===== src/rtl/display_scan_mux.sv =====
// display_scan_mux: time-multiplexes four 4-bit digit codes onto one
// seven-segment decoder input, with entry-length blanking and a timed
// "Err" override after a failed unlock.
// Optional build macro: BLINK_EN -- blinks the "Err" message, toggling
// every BLINK_DIV scan frames. Without it "Err" is shown steadily.
module display_scan_mux #(
    parameter int SCAN_DIV  = 1000,
    parameter int ERR_HOLD  = 50000000,
    parameter int BLINK_DIV = 8
) (
    input  logic        clk,
    input  logic        rst,
    input  logic [15:0] digits_in,
    input  logic [2:0]  entry_count,
    input  logic        show_err,
    output logic [3:0]  code_out,
    output logic [3:0]  an_out,
    output logic        err_active
);

    localparam int PW = (SCAN_DIV > 1) ? $clog2(SCAN_DIV) : 1;
    localparam int TW = (ERR_HOLD > 1) ? $clog2(ERR_HOLD) : 1;

    localparam logic [PW-1:0] PRE_LAST = PW'(SCAN_DIV - 1);
    localparam logic [TW-1:0] TMR_LOAD = TW'(ERR_HOLD - 1);

    typedef enum logic {NORM, ERR} state_t;

    state_t        r_state;
    logic [PW-1:0] r_pre;
    logic [1:0]    r_idx;
    logic [TW-1:0] r_tmr;

    logic          w_wrap;
    logic          w_frame_end;
    logic          w_off;
    logic [2:0]    w_eff;
    logic [3:0]    w_norm_code;
    logic [3:0]    w_err_code;

    assign w_wrap      = (r_pre == PRE_LAST);
    assign w_frame_end = w_wrap && (r_idx == 2'd3);

    // Prescaler and digit index; only reset clears them, never the FSM
    always_ff @(posedge clk or posedge rst) begin
        if (rst) begin
            r_pre <= '0;
            r_idx <= 2'd0;
        end else if (w_wrap) begin
            r_pre <= '0;
            r_idx <= r_idx + 2'd1;
        end else begin
            r_pre <= r_pre + 1'b1;
        end
    end

    // Digit code selection for the currently scanned position
    always_comb begin
        w_eff       = (entry_count > 3'd4) ? 3'd4 : entry_count;
        w_norm_code = ({1'b0, r_idx} < w_eff) ? digits_in[{r_idx, 2'b00} +: 4] : 4'hF;
        case (r_idx)
            2'd3:    w_err_code = 4'hC;
            2'd2:    w_err_code = 4'hD;
            2'd1:    w_err_code = 4'hD;
            default: w_err_code = 4'hF;
        endcase
    end

`ifdef BLINK_EN
    localparam int FW = (BLINK_DIV > 1) ? $clog2(BLINK_DIV) : 1;
    localparam logic [FW-1:0] FRM_LAST = FW'(BLINK_DIV - 1);

    logic [FW-1:0] r_frm;
    logic          r_blink_off;

    // Blink phase only matters in ERR; leftover phase in NORM is ignored
    assign w_off = r_blink_off && (r_state == ERR);
`else
    assign w_off = 1'b0;
`endif

    // Err state machine: entry, hold timer with retrigger priority, exit
    always_ff @(posedge clk or posedge rst) begin
        if (rst) begin
            r_state    <= NORM;
            r_tmr      <= '0;
            err_active <= 1'b0;
`ifdef BLINK_EN
            r_frm       <= '0;
            r_blink_off <= 1'b0;
`endif
        end else begin
            case (r_state)
                NORM: begin
                    if (show_err) begin
                        r_state    <= ERR;
                        r_tmr      <= TMR_LOAD;
                        err_active <= 1'b1;
`ifdef BLINK_EN
                        r_frm       <= '0;
                        r_blink_off <= 1'b0;
`endif
                    end
                end
                ERR: begin
                    if (show_err) begin
                        r_tmr <= TMR_LOAD;
                    end else if (r_tmr == '0) begin
                        r_state    <= NORM;
                        err_active <= 1'b0;
                    end else begin
                        r_tmr <= r_tmr - 1'b1;
                    end
`ifdef BLINK_EN
                    if (w_frame_end) begin
                        if (r_frm == FRM_LAST) begin
                            r_frm       <= '0;
                            r_blink_off <= ~r_blink_off;
                        end else begin
                            r_frm <= r_frm + 1'b1;
                        end
                    end
`endif
                end
                default: r_state <= NORM;
            endcase
        end
    end

    // Registered outputs; one all-off guard cycle at each digit change
    always_ff @(posedge clk or posedge rst) begin
        if (rst) begin
            code_out <= 4'hF;
            an_out   <= 4'b1111;
        end else begin
            if (w_wrap || w_off)
                an_out <= 4'b1111;
            else
                an_out <= ~(4'b0001 << r_idx);
            if (w_off)
                code_out <= 4'hF;
            else if (r_state == ERR)
                code_out <= w_err_code;
            else
                code_out <= w_norm_code;
        end
    end

    // Frame boundary is only consumed by the blink logic
    logic w_unused;
    assign w_unused = w_frame_end;

endmodule


===== config.mk =====
export PLATFORM = ihp-sg13g2
export DESIGN_NAME = display_scan_mux
export DESIGN_NICKNAME = d
export VERILOG_FILES = /design/src/rtl/display_scan_mux.sv
export SDC_FILE = /design/constraint.sdc
export NUM_CORES = 1
export LEC_CHECK = 0
export BUFFER_PORTS_ARGS = -buffer_cell sg13g2_buf_4
export CORE_ASPECT_RATIO = 2
export CORE_MARGIN = 24
export CORE_UTILIZATION = 55
export DETAILED_ROUTE_END_ITERATION = 8
export PLACE_DENSITY = 0.78
export SETUP_SLACK_MARGIN = 0.5
export SYNTH_ARGS = -nofsm -noshare
export SYNTH_HDL_FRONTEND = slang
export SYNTH_SLANG_ARGS = --single-unit

===== constraint.sdc =====
create_clock -name clk -period 4 [get_ports clk]
set_clock_uncertainty 0.2 [all_clocks]
set_input_delay 1 -clock clk [delete_from_list [all_inputs] [get_ports clk]]
set_output_delay 1 -clock clk [all_outputs]
set_load 0.01 [all_outputs]

# After elaboration in Yosys (flattened, before gate mapping)
# Cells that the tools add are included.
# word_totals
mem_bits_ro,0
ff_bits,48
latch_bits,0
out_inout_bits,9
mem_count,0
mem_bits_rw,0
inputBits,22
wordCells,46
# classes
addsub,3
bitwise,2
n_eq_ne,8
n_reduce_logical,4
n_mux,18
mul,0
n_shift,2
order_cmp,2
n_div,0
# ops
op,count
$mux 26,3
$pmux 26 s2,1
$logic_not 26->1,1
$sub 26x1->26 const B,1
$shiftx 16x5->4,1
$mux 4,3
$add 10x1->10 const B,1
$eq 10x10->1 const B,1
$mux 10,1
$mux 1,6
$eq 2x2->1 const B,2
$ne 2x2->1 const B,2
$not 4->4,1
$pmux 1 s2,2
$pmux 2 s2,1
$shl 1x2->4 const A,1
$gt 3x3->1 const B,1
$lt 2x3->1,1
$mux 3,1
$ne 3x3->1 const B,1
$reduce_and 3->1,1
$add 2x1->2 const B,1
$eq 2x1->1 const B,1
$ne 2x1->1 const B,1
other kinds (3),3

# Longest topological paths before layout
# Gate-level depths: netlist (run 1).
# logic_depth
word_depth,5
depth_mapped,6
depth_no_buf,5

# Least setup slack after synthesis (run 1)
# Ideal clock, no wire load.
# synth_timing
path_kind,input port to flip-flop
start,in entry_count[0]
end,reg code_out[1]
setup_slack_ns,2.239
n_path_buf,0
arrival_time_ns,1.445
setup_ns,0.116
path_stages,5
required_ns,3.684
cell_sequence,nand2b_1 -> o21ai_1 -> a21oi_1 -> o21ai_1 -> and2_1
# synth_via
elab_chain_len,5
# synth_lines
item,line,source
"start, declared",14,"input logic [2:0] entry_count,"
$gt 3x3->1,59,w_eff = (entry_count > 3'd4) ? 3'd4 : entry_count;
$mux 3 (*),59,
$lt 2x3->1 (*),60,"w_norm_code = ({1'b0, r_idx} < w_eff) ? digits_in[{r_idx, 2'b00} +: 4] : 4'hF;"
$mux 4 (*),60,
$mux 4 (*),142,else if (r_state == ERR)
"end signal, assigned",143,code_out <= w_err_code;
"end signal, assigned",145,code_out <= w_norm_code;
"end, declared",16,"output logic [3:0] code_out,"
# Every way passes the cells marked *; elsewhere a longest branch is shown, timed or not.
# A chain may end at the register's enable or synchronous reset.

# Worst setup path in the final report (run 1)
# layout_timing
start,reg r_tmr[3]
end,reg r_tmr[10]
# layout_via
elab_chain_len,4
# layout_lines
item,line,source
"start, declared",32,logic [TW-1:0] r_tmr;
"start signal, assigned",112,r_tmr <= r_tmr - 1'b1;
$sub 26x1->26,112,
$mux 26,108,end else if (r_tmr == '0) begin
$mux 26,106,if (show_err) begin
$pmux 26 s2,93,case (r_state)
# Several ways; a longest one is shown, not always the timed one. The select of a mux whose other input is x is not followed.

==> results of run 1 <==
-- state kept, by name, indices dropped and copies added (netlist names) --
name,cells
an_out,4
code_out,4
err_active,1
r_idx,2
r_pre,10
r_state,1
r_tmr,26
-- logic make-up (layout without fill, tap and decap cells) --
| family | Yosys count | count (layout) | synth area share [%] |
|---|---|---|---|
| buf+inv | 29 | 75 | 4.10 |
| flops | 48 | 48 | 53.7 |
| compound gates | 46 | 46 | 9.82 |
| xor+xnor | 11 | 11 | 3.65 |
| simple gates | 113 | 113 | 24.9 |
| mux | 6 | 6 | 3.85 |
-- power by group through the flow --
stage / combinational (mW) / sequential (mW) / clock, mW
2_1_floorplan: 0.0123 / 0.627 / 0
3_3_place_gp: 0.0274 / 0.627 / 0
3_5_place_dp: 0.0282 / 0.627 / 0
4_1_cts: 0.0284 / 0.620 / 0.183
5_1_grt: 0.0311 / 0.619 / 0.199
6_report: 0.0281 / 0.620 / 0.177
-- cells in the final DEF, fill, tap and decap left out, drive strengths merged, types with 13 or more instances in the layout --
cell / count
buf: 54
dfrbpq: 48
o21ai: 25
inv: 21
nand2: 19
a21oi: 17
nor2: 16
nand3: 15
nor3: 13
-- per-stage QoR --
step | worst slack [ps] | instances | util [%] | hold slack, ps | cell area [um2]
global route | 1900 | 299 | 65.6 | 107 | 4990
CTS | 2070 | 299 | 65.6 | 95.9 | 4990
finish | 2060 | 299 | 65.6 | 91.0 | 4990
detailed placement | 1830 | 290 | 63.9 | 80.8 | 4860
floorplan | 1750 | 253 | - | 57.5 | 4380
global placement | 1850 | 290 | 63.9 | 70.8 | 4860
-- area by class of cell --
class	instances	area [um2]	share of cell area (%)
timing repair buffer	45	544	10.9
sequential	48	2350	47.1
clock buffer	9	131	2.62
inverter	21	114	2.29
multi-input combinational	176	1850	37.0
-- cells in the mapped netlist --
master | count | area (um2)
nand3b_1 | 2 | 25.4
nor4_1 | 5 | 54.4
nand2_1 | 19 | 138
nand3_1 | 15 | 136
or3_1 | 3 | 38.1
buf_4 | 1 | 14.5
a21oi_1 | 17 | 154
nor2b_1 | 6 | 54.4
or2_1 | 7 | 63.5
buf_1 | 7 | 50.8
xnor2_1 | 8 | 116
nand4_1 | 6 | 65.3
or4_1 | 2 | 29.0
a22oi_1 | 1 | 10.8
and3_1 | 3 | 38.1
nor2_2 | 1 | 10.9
nand2b_1 | 6 | 54.4
dfrbpq_1 | 48 | 2350
nor3_2 | 2 | 32.7
nor4_2 | 3 | 65.3
inv_1 | 21 | 114
nor3_1 | 11 | 99.8
and4_1 | 2 | 29.0
xor2_1 | 3 | 43.5
a21o_1 | 3 | 38.1
mux2_1 | 3 | 54.4
mux4_1 | 3 | 114
and2_1 | 5 | 45.4
o21ai_1 | 25 | 227
nor2_1 | 15 | 109
-- routing by layer --
layer,share of wire [%],wire [um]
Metal5,0,0
Metal2,62,4440
Metal4,4.7,335
Metal3,33,2390
-- final timing paths --
check                                   end  slack, ps  cells after the start
max in group asynchronous       code_out[3]       2080                      5
worst min register to register   err_active         90                      2
worst max-delay path              r_tmr[10]       2060                      6
worst max register to register    r_tmr[10]       2060                      6
worst min-delay path             err_active         90                      2
min in group asynchronous          r_pre[9]        850                      2
-- worst max-delay path: cells and delay by family (launching register included) --
family	cells	cell delay (ps)
buf+inv	1	210
compound gates	1	270
mux	1	160
flops	1	230
simple gates	3	760
==> summary.txt, run 1 <==
CTS
  • Sink Count: 48
  • Post-cts hold buffer count: 0
  • Post-CTS setup buffers: 0
  • H-tree Lvls: 3
  • Clk Tree Root Cell: buf_4
  • Clock latency on the worst-skew pair: ~230 ps
  • Post-CTS resize count: 0
  • CTS tree: built
  • CTS max path bufs: 2
  • Inserted Clock Buffers: 9
  • Clock transition at path regs: approximately 40 ps

Critical path
  • CP Cell Sequence: nor4_2, nand4_1, o21ai_1, buf_1, or3_1, mux2_1
  • CP endpoint kind: flip-flop
  • Critical Path AT: roughly 1900 ps
  • CP max FO: 8
  • Worst path slowest cell: nand4_1
  • Critical Path Source: r_tmr[3]
  • Worst r2r src: r_tmr[3]
  • Worst endpoint required time: ~4000 ps
  • CP Class: reg2reg
  • Max incr delay on CP: between 300 and 400 ps
  • Crit path launch type: flip-flop

Routing
  • Vias per cell: 6.17
  • Routed wire length per instance: 24.0 um
  • Residual DRC: 0
  • Routed wire length: 7170 um
  • Total iterations of the first detailed-routing run: 4
  • Post-route ant nets: 0
  • Iter 0 DRT Violations: roughly 140
  • Via count: 1844

STA
  • FMAX: about 500 MHz
  • Hold Vio Cnt, Final: 0
  • Final worst-path cycle share: around half
  • Final setup viols: 0
  • Worst Max-Slew Pin Slew: between 300 and 400 ps
  • Min Clock Period, post-route: between 1500 and 2000 ps
  • Fin Setup TNS: 0 ps
  • Relative slew slack: roughly 87%
  • Final slew viol count: 0
  • Max-fanout violation count: 0
  • RSZ-0062 raised after global routing: false

Finish
  • # nets final: around 320
  • Synth-to-layout area growth: 13.9%
  • Layout fillers: 392
  • Antenna diodes: 0
  • Share of post-route cells with drive strength above 1: between 10% and 20%

Floorplan
  • Die Wd: around 110 um
  • Die Y: about 170 um
  • Core region area: 0.00761 mm2
  • Initial Util: 57.6%
  • Die area: roughly 0.019 mm2
  • Ports: 31
  • Row count: 32
  • Number of well taps: 0

Synthesis
  • Syn Area/Cell: 17.3 um2
  • #FFs+latches synth: 48
  • Sequential area share after synthesis: around 54%
  • Synth warnings: 1
  • Post-synthesis net count: about 280
  • Synth Instances: 253
  • Mapped Area: 0.00438 mm2
  • Post-synth cell types: 30

GRT
  • Metal2 usage: about 17%
  • Metal3 Track Usage GR: 5.86%
  • Vias in the first global route: 1749
  • Largest net degree at the start of global routing: 9
  • Layer with the highest usage: Metal2
  • Metal4 global-route usage: less than 1%
  • Grt ovf: 0
  • First-pass GRT wire length: 11400 um
  • Initial antenna violation count: 0
  • Total track usage: about 5.5%

Power and ir drop
  • Clock share of power: 21.5%
  • Comb power frac: under 10%
  • PD cells: 165 mW/mm2
  • Net Sw Frac: a little over an eighth
  • LEAKAGE: around 180 nW
  • Overall Power: 0.825 mW
  • Internal power: 0.715 mW
  • Peak VDD IR: approximately 1.3 mV
  • Seq pwr share: about three quarters
  • NetSw: approximately 0.11 mW

Place
  • Routability Congestion: around 0.51
  • Number of I/O port buffers: 30
  • DPL Wire Length: slightly below 6000 um

Outcome
  • Status: finished, final reports clean

Hold path
  • Min-delay src: err_active
  • Worst hold path type: reg2reg

Flow run
  • Max Cap Viol: 0
Power figures use the tool's default switching activity.
==> run 2: changes to the inputs <==
==> constraint.sdc (replaced) <==
create_clock -name clk -period 2 [get_ports clk]
set_clock_uncertainty 0.2 [all_clocks]
set_input_delay 0.5 -clock clk [delete_from_list [all_inputs] [get_ports clk]]
set_output_delay 0.5 -clock clk [all_outputs]
set_load 0.01 [all_outputs]
==> run 2 against run 1 <==
Against the previous run:
- setup slack lost 1600 ps
- cell count grew 14%
- hold slack lost 6.1 ps
- count of clock-buffer cells in the layout grew 7
- global-route usage grew 0.53 points
- wire length grew 18%
- design area grew 9.2%
- non-clock buffer count grew 34
- sequential cell count is the same
- critical path depth grew 1
- maximum frequency grew 27%
- die area is the same
- critical endpoint is now r_tmr[3]
- highest routed layer unchanged
==> summary.txt, run 2 (synthesized netlist as in run 1, its figures left out) <==
Outcome
  • Status: finished, final reports clean

Critical path
  • CP Class: reg2reg
  • Critical Path AT: about 1400 ps
  • Worst r2r src: r_tmr[1]
  • Crit path launch type: flip-flop
  • CP max FO: 6
  • Worst r2r dst: r_tmr[3]
  • CP endpoint kind: flip-flop
  • R2R Setup Slk: 480 ps
  • Worst R2R Path Depth: 7
  • Worst endpoint required time: roughly 1900 ps

CTS
  • Inserted Clock Buffers: 9
  • CTS tree: built
  • CTS max path bufs: 2
  • Clock transition at path regs: 50 ps
  • Clk Tree Root Cell: buf_4
  • H-tree Lvls: 3
  • Clock latency on the worst-skew pair: roughly 230 ps
  • Sink Count: 48

Flow run
  • Max Cap Viol: 0

Hold path
  • Worst hold stages: 1
  • Worst min-delay path endpoint: r_pre[1]
  • Min-delay src: r_pre[1]
  • Worst hold path type: reg2reg

Routing
  • Vias per cell: around 6.3
  • Total iterations of the first detailed-routing run: 4
  • Post-route ant nets: 0
  • Routed wire length: between 8000 and 9000 um
  • Iter 0 DRT Violations: approximately 240
  • Routed wire length per instance: 24.8 um
  • Via count: ~2100
  • Residual DRC: 0

Place
  • DPL Wire Length: approximately 6000 um
  • Routability Congestion: roughly 0.5
  • Number of I/O port buffers: 30
  • Placed Area: 0.00489 mm2
  • Pre-CTS setup slack: 322 ps

Finish
  • Max FFs per register: 26
  • Commonest non-fill, non-tap cells in the layout: 46 x buf_1, 39 x buf_4, 37 x dfrbpq_1
  • Design Area, Final: between 0.005 and 0.006 mm2
  • Antenna diodes: 0
  • Commonest non-fill, non-tap cell in the layout: buf_1
  • Share of post-route cells with drive strength above 1: approximately 24%
  • Register area: ~0.0024 mm2
  • Regs by FF count: r_tmr: 26 flops, r_pre: 10 flops
  • Layout fillers: 349
  • Area of the multi-input gates: 0.00194 mm2
  • Top reg by flops: r_tmr
  • Synth-to-layout area growth: 24.4%
  • # nets final: approximately 360

Floorplan
  • Row count: 32
  • Core region area: approximately 0.0076 mm2
  • Die Y: between 150 and 200 um
  • Initial Util: between 50% and 60%
  • Ports: 31
  • Die Wd: roughly 110 um
  • Number of well taps: 0
  • Die area: 0.0193 mm2

STA
  • WHS: around 85 ps
  • Fin Setup TNS: 0 ps
  • Worst Max-Slew Pin Slew: roughly 210 ps
  • Min Clock Period, post-route: roughly 1500 ps
  • Hold Vio Cnt, Final: 0
  • Final worst-path cycle share: between 70% and 80%
  • RSZ-0062 raised after global routing: true
  • Relative slew slack: 91.5%
  • FMAX: about 660 MHz
  • Max-fanout violation count: 0
  • Final slew viol count: 0
  • Setup ws final: 478 ps
  • Final setup viols: 0

Power and ir drop
  • Peak VDD IR: between 3 and 4 mV
  • Comb power frac: ~3.6%
  • LEAKAGE: approximately 170 nW
  • Overall Power: between 1.5 and 2 mW
  • Seq pwr share: between 70% and 80%
  • Internal power: about 1.5 mW
  • NetSw: around 0.25 mW
  • Clock share of power: between 20 and 25%
  • Net Sw Frac: 14.3%
  • PD cells: roughly 320 mW/mm2

GRT
  • Initial antenna violation count: 0
  • Total track usage: approximately 6%
  • Largest net degree at the start of global routing: 9
  • First-pass GRT wire length: between 10000 and 15000 um
  • Vias in the first global route: 1991
  • Grt ovf: 0
## run 2: power by group through the flow
stage	Combinational (mW)	Sequential, mW	Clock, mW
floorplan	0.0246	1.25	0
global placement	0.0581	1.25	0
detailed placement	0.0594	1.25	0
CTS	0.0596	1.24	0.428
global route	0.0665	1.24	0.466
finish	0.0611	1.24	0.417
## run 2: per-layer routing
metal	GRT usage (%)	wire, um
Metal2	18.4	5140
Metal3	6.83	2740
Metal4	0.145	556
Metal5	0	0
## run 2: worst max-delay path, stage by stage, from the launching register on
cell and delay (ps):
dfrbpq_2 220, nor4_2 220, nand4_1 170, buf_1 110, o21ai_1 140, buf_2 150
o21ai_1 70, a21o_1 110
## run 2: stage by stage
stage          util, %  cells
2_1_floorplan        -    253
3_3_place_gp      64.3    293
3_5_place_dp      64.3    293
4_1_cts           67.9    318
5_1_grt           71.6    340
6_report          71.6    340
## run 2: worst max-delay path by stage
stage                   start        end  slack [ps]  cells after the start
floorplan            r_tmr[6]  r_tmr[10]         490                      6
global placement     r_tmr[6]  r_tmr[16]         410                      6
detailed placement   r_tmr[7]   r_tmr[3]         320                      6
CTS                 r_tmr[17]   r_tmr[3]         470                      7
global route         r_tmr[1]   r_tmr[3]         420                      7
finish               r_tmr[1]   r_tmr[3]         480                      7
## run 2: repair_timing
item                                    CTS  global route
pin swaps                                 4            17
setup buffers                             9            22
hold buffers                              0             0
endpoints found under the setup margin   26            34
resized for setup                         3            27
## run 2: cell type report
class,count,area share (%)
inverter,21,2.13
sequential,48,43.5
multi-input combinational,176,35.6
timing repair buffer,79,15.4
clock buffer,16,3.33
==> run 3: changes to the inputs <==
==> constraint.sdc (replaced) <==
create_clock -name clk -period 1.49 [get_ports clk]
set_clock_uncertainty 0.2 [all_clocks]
set_input_delay 0.3725 -clock clk [delete_from_list [all_inputs] [get_ports clk]]
set_output_delay 0.3725 -clock clk [all_outputs]
set_load 0.01 [all_outputs]
==> run 3 against run 2 <==
Against the previous run:
- global-route usage up 1.3 points
- non-clock buffer count rose by 34
- setup slack worse by 460 ps
- combinational power up 52%
- sequential cell count unchanged
- hold slack got worse by 5.2 ps
- maximum frequency increased by 3.7%
- via count is 11% higher
- power is 35% higher
- cell count rose by 9.7%
- first-iteration DRC count is 1.3% lower
- critical endpoint unchanged
- largest power group unchanged
==> summary.txt, run 3 (synthesized netlist as in run 1, its figures left out) <==
Power and ir drop
  • Net Sw Frac: between 10 and 15%
  • Seq pwr share: 72.0%
  • Internal power: 1.98 mW
  • LEAKAGE: roughly 150 nW
  • Comb power frac: under 10%
  • Peak VDD IR: around 6 mV
  • NetSw: between 0.3 and 0.4 mW
  • Clock share of power: 24.0%
  • PD cells: between 300 and 400 mW/mm2

Place
  • Placed Area: roughly 0.0052 mm2
  • Routability Congestion: ~0.48
  • DPL Wire Length: approximately 6600 um
  • Number of I/O port buffers: 30

Hold path
  • Min-delay src: show_err
  • Worst min-delay path endpoint: r_tmr[11]
  • Worst hold path type: in2reg
  • Worst hold stages: 2

Finish
  • Commonest non-fill, non-tap cells in the layout: 61 x buf_1, 33 x buf_4, 30 x dfrbpq_1
  • Top reg by flops: r_tmr
  • Share of post-route cells with drive strength above 1: 37.3%
  • Regs by FF count: r_tmr: 26 flops, r_pre: 10 flops
  • Antenna diodes: 0
  • Max FFs per register: 26
  • Layout fillers: between 200 and 300
  • # nets final: 391
  • Synth-to-layout area growth: 38.4%
  • Commonest non-fill, non-tap cell in the layout: buf_1
  • Design Area, Final: between 0.006 and 0.007 mm2

STA
  • Fin Setup TNS: 0 ps
  • Final slew viol count: 0
  • Final setup viols: 0
  • Final worst-path cycle share: roughly 98%
  • Worst Max-Slew Pin Slew: between 200 and 250 ps
  • FMAX: around 680 MHz
  • Min Clock Period, post-route: 1470 ps
  • Max-fanout violation count: 0
  • Relative slew slack: 90.6%
  • Hold Vio Cnt, Final: 0
  • RSZ-0062 raised after global routing: true

Critical path
  • Worst r2r src: r_tmr[0]
  • CP Class: reg2reg
  • R2R Setup Slk: around 22 ps
  • CP endpoint kind: flip-flop
  • Critical Path AT: around 1400 ps
  • Worst r2r dst: r_tmr[3]
  • Crit path launch type: flip-flop
  • Worst R2R Path Depth: 7
  • Worst endpoint required time: 1410 ps
  • CP max FO: 8

Floorplan
  • Die area: 0.0193 mm2
  • Die Wd: between 100 and 150 um
  • Row count: 32
  • Number of well taps: 0
  • Die Y: 174 um
  • Ports: 31
  • Core region area: approximately 0.0076 mm2
  • Initial Util: 57.6%

GRT
  • Grt ovf: 0
  • Largest net degree at the start of global routing: 9
  • First-pass GRT wire length: approximately 15000 um
  • Initial antenna violation count: 0
  • Total track usage: around 7.3%
  • Vias in the first global route: approximately 2300

CTS
  • Post-cts hold buffer count: 0
  • Sink Count: 48
  • Clk Tree Root Cell: buf_4
  • CTS max path bufs: 2
  • Clock latency on the worst-skew pair: roughly 240 ps
  • CTS tree: built
  • Inserted Clock Buffers: 9
  • Clock transition at path regs: approximately 50 ps
  • H-tree Lvls: 3

Routing
  • Vias per cell: between 6 and 7
  • Routed wire length: between 10000 and 15000 um
  • Residual DRC: 0
  • Routed wire length per instance: 27.5 um
  • Via count: about 2400
  • Total iterations of the first detailed-routing run: 4
  • Iter 0 DRT Violations: around 230
  • Post-route ant nets: 0

Outcome
  • Status: finished, final reports clean

Flow run
  • Max Cap Viol: 0
run 3: worst max-delay path by stage:
stage | startpoint | endpoint | depth (start not counted)
finish | r_tmr[0] | r_tmr[3] | 7
detailed placement | r_tmr[6] | r_tmr[12] | 6
global route | r_tmr[17] | r_tmr[3] | 7
global placement | r_tmr[6] | r_tmr[23] | 6
floorplan | r_tmr[6] | r_tmr[10] | 6
CTS | r_tmr[3] | r_tmr[3] | 7
run 3: cell type report:
class / instances / area [um2] / share of cell area (%)
clock buffer: 15 / 174 / 2.88
inverter: 21 / 134 / 2.22
multi-input combinational: 176 / 2060 / 33.9
sequential: 48 / 2380 / 39.4
timing repair buffer: 113 / 1310 / 21.6
run 3: power by group through the flow:
stage	clock network (mW)	logic, mW	registers, mW
6_report	0.554	0.0927	1.67
3_3_place_gp	0	0.0841	1.68
2_1_floorplan	0	0.0339	1.68
3_5_place_dp	0	0.0856	1.68
5_1_grt	0.613	0.100	1.66
4_1_cts	0.557	0.0886	1.66
run 3: critical path, cell delays in order, from the launching register on:
cell      delay, ps
dfrbpq_1        220
nor4_2          180
nand4_1         160
buf_1           110
o21ai_1         150
buf_4           160
o21ai_1          70
a21o_1          120
run 3: per-layer routing:
| layer | GRT usage (%) | share of wire, % | routed length, um | vias up |
|---|---|---|---|---|
| Metal1 | - | - | - | 1159 |
| Metal2 | 22.4 | 61 | 6280 | 1076 |
| Metal3 | 7.67 | 29 | 3000 | 115 |
| Metal4 | 1.14 | 9.7 | 993 | 0 |
| Metal5 | 0 | 0 | 0 | - |
run 3: repair_timing:
item                                    CTS  global route
setup buffers                            27             9
endpoints found under the hold margin     0             0
resized for setup                        61            27
cloned                                    0             0
endpoints found under the setup margin   53            54
pin swaps                                26            29
run 3: per-stage QoR:
step	hold WS (ps)	cells	worst slack (ps)	utilization, %	power (mW)
finish	79.6	373	22.4	79.7	2.31
global route	55.7	373	-68.0	79.7	2.38
CTS	70.1	364	60.2	77.1	2.31
detailed placement	60.8	322	-8.54	68.2	1.77
global placement	55.7	322	13.3	68.2	1.77
floorplan	44.1	253	-13.1	-	1.72
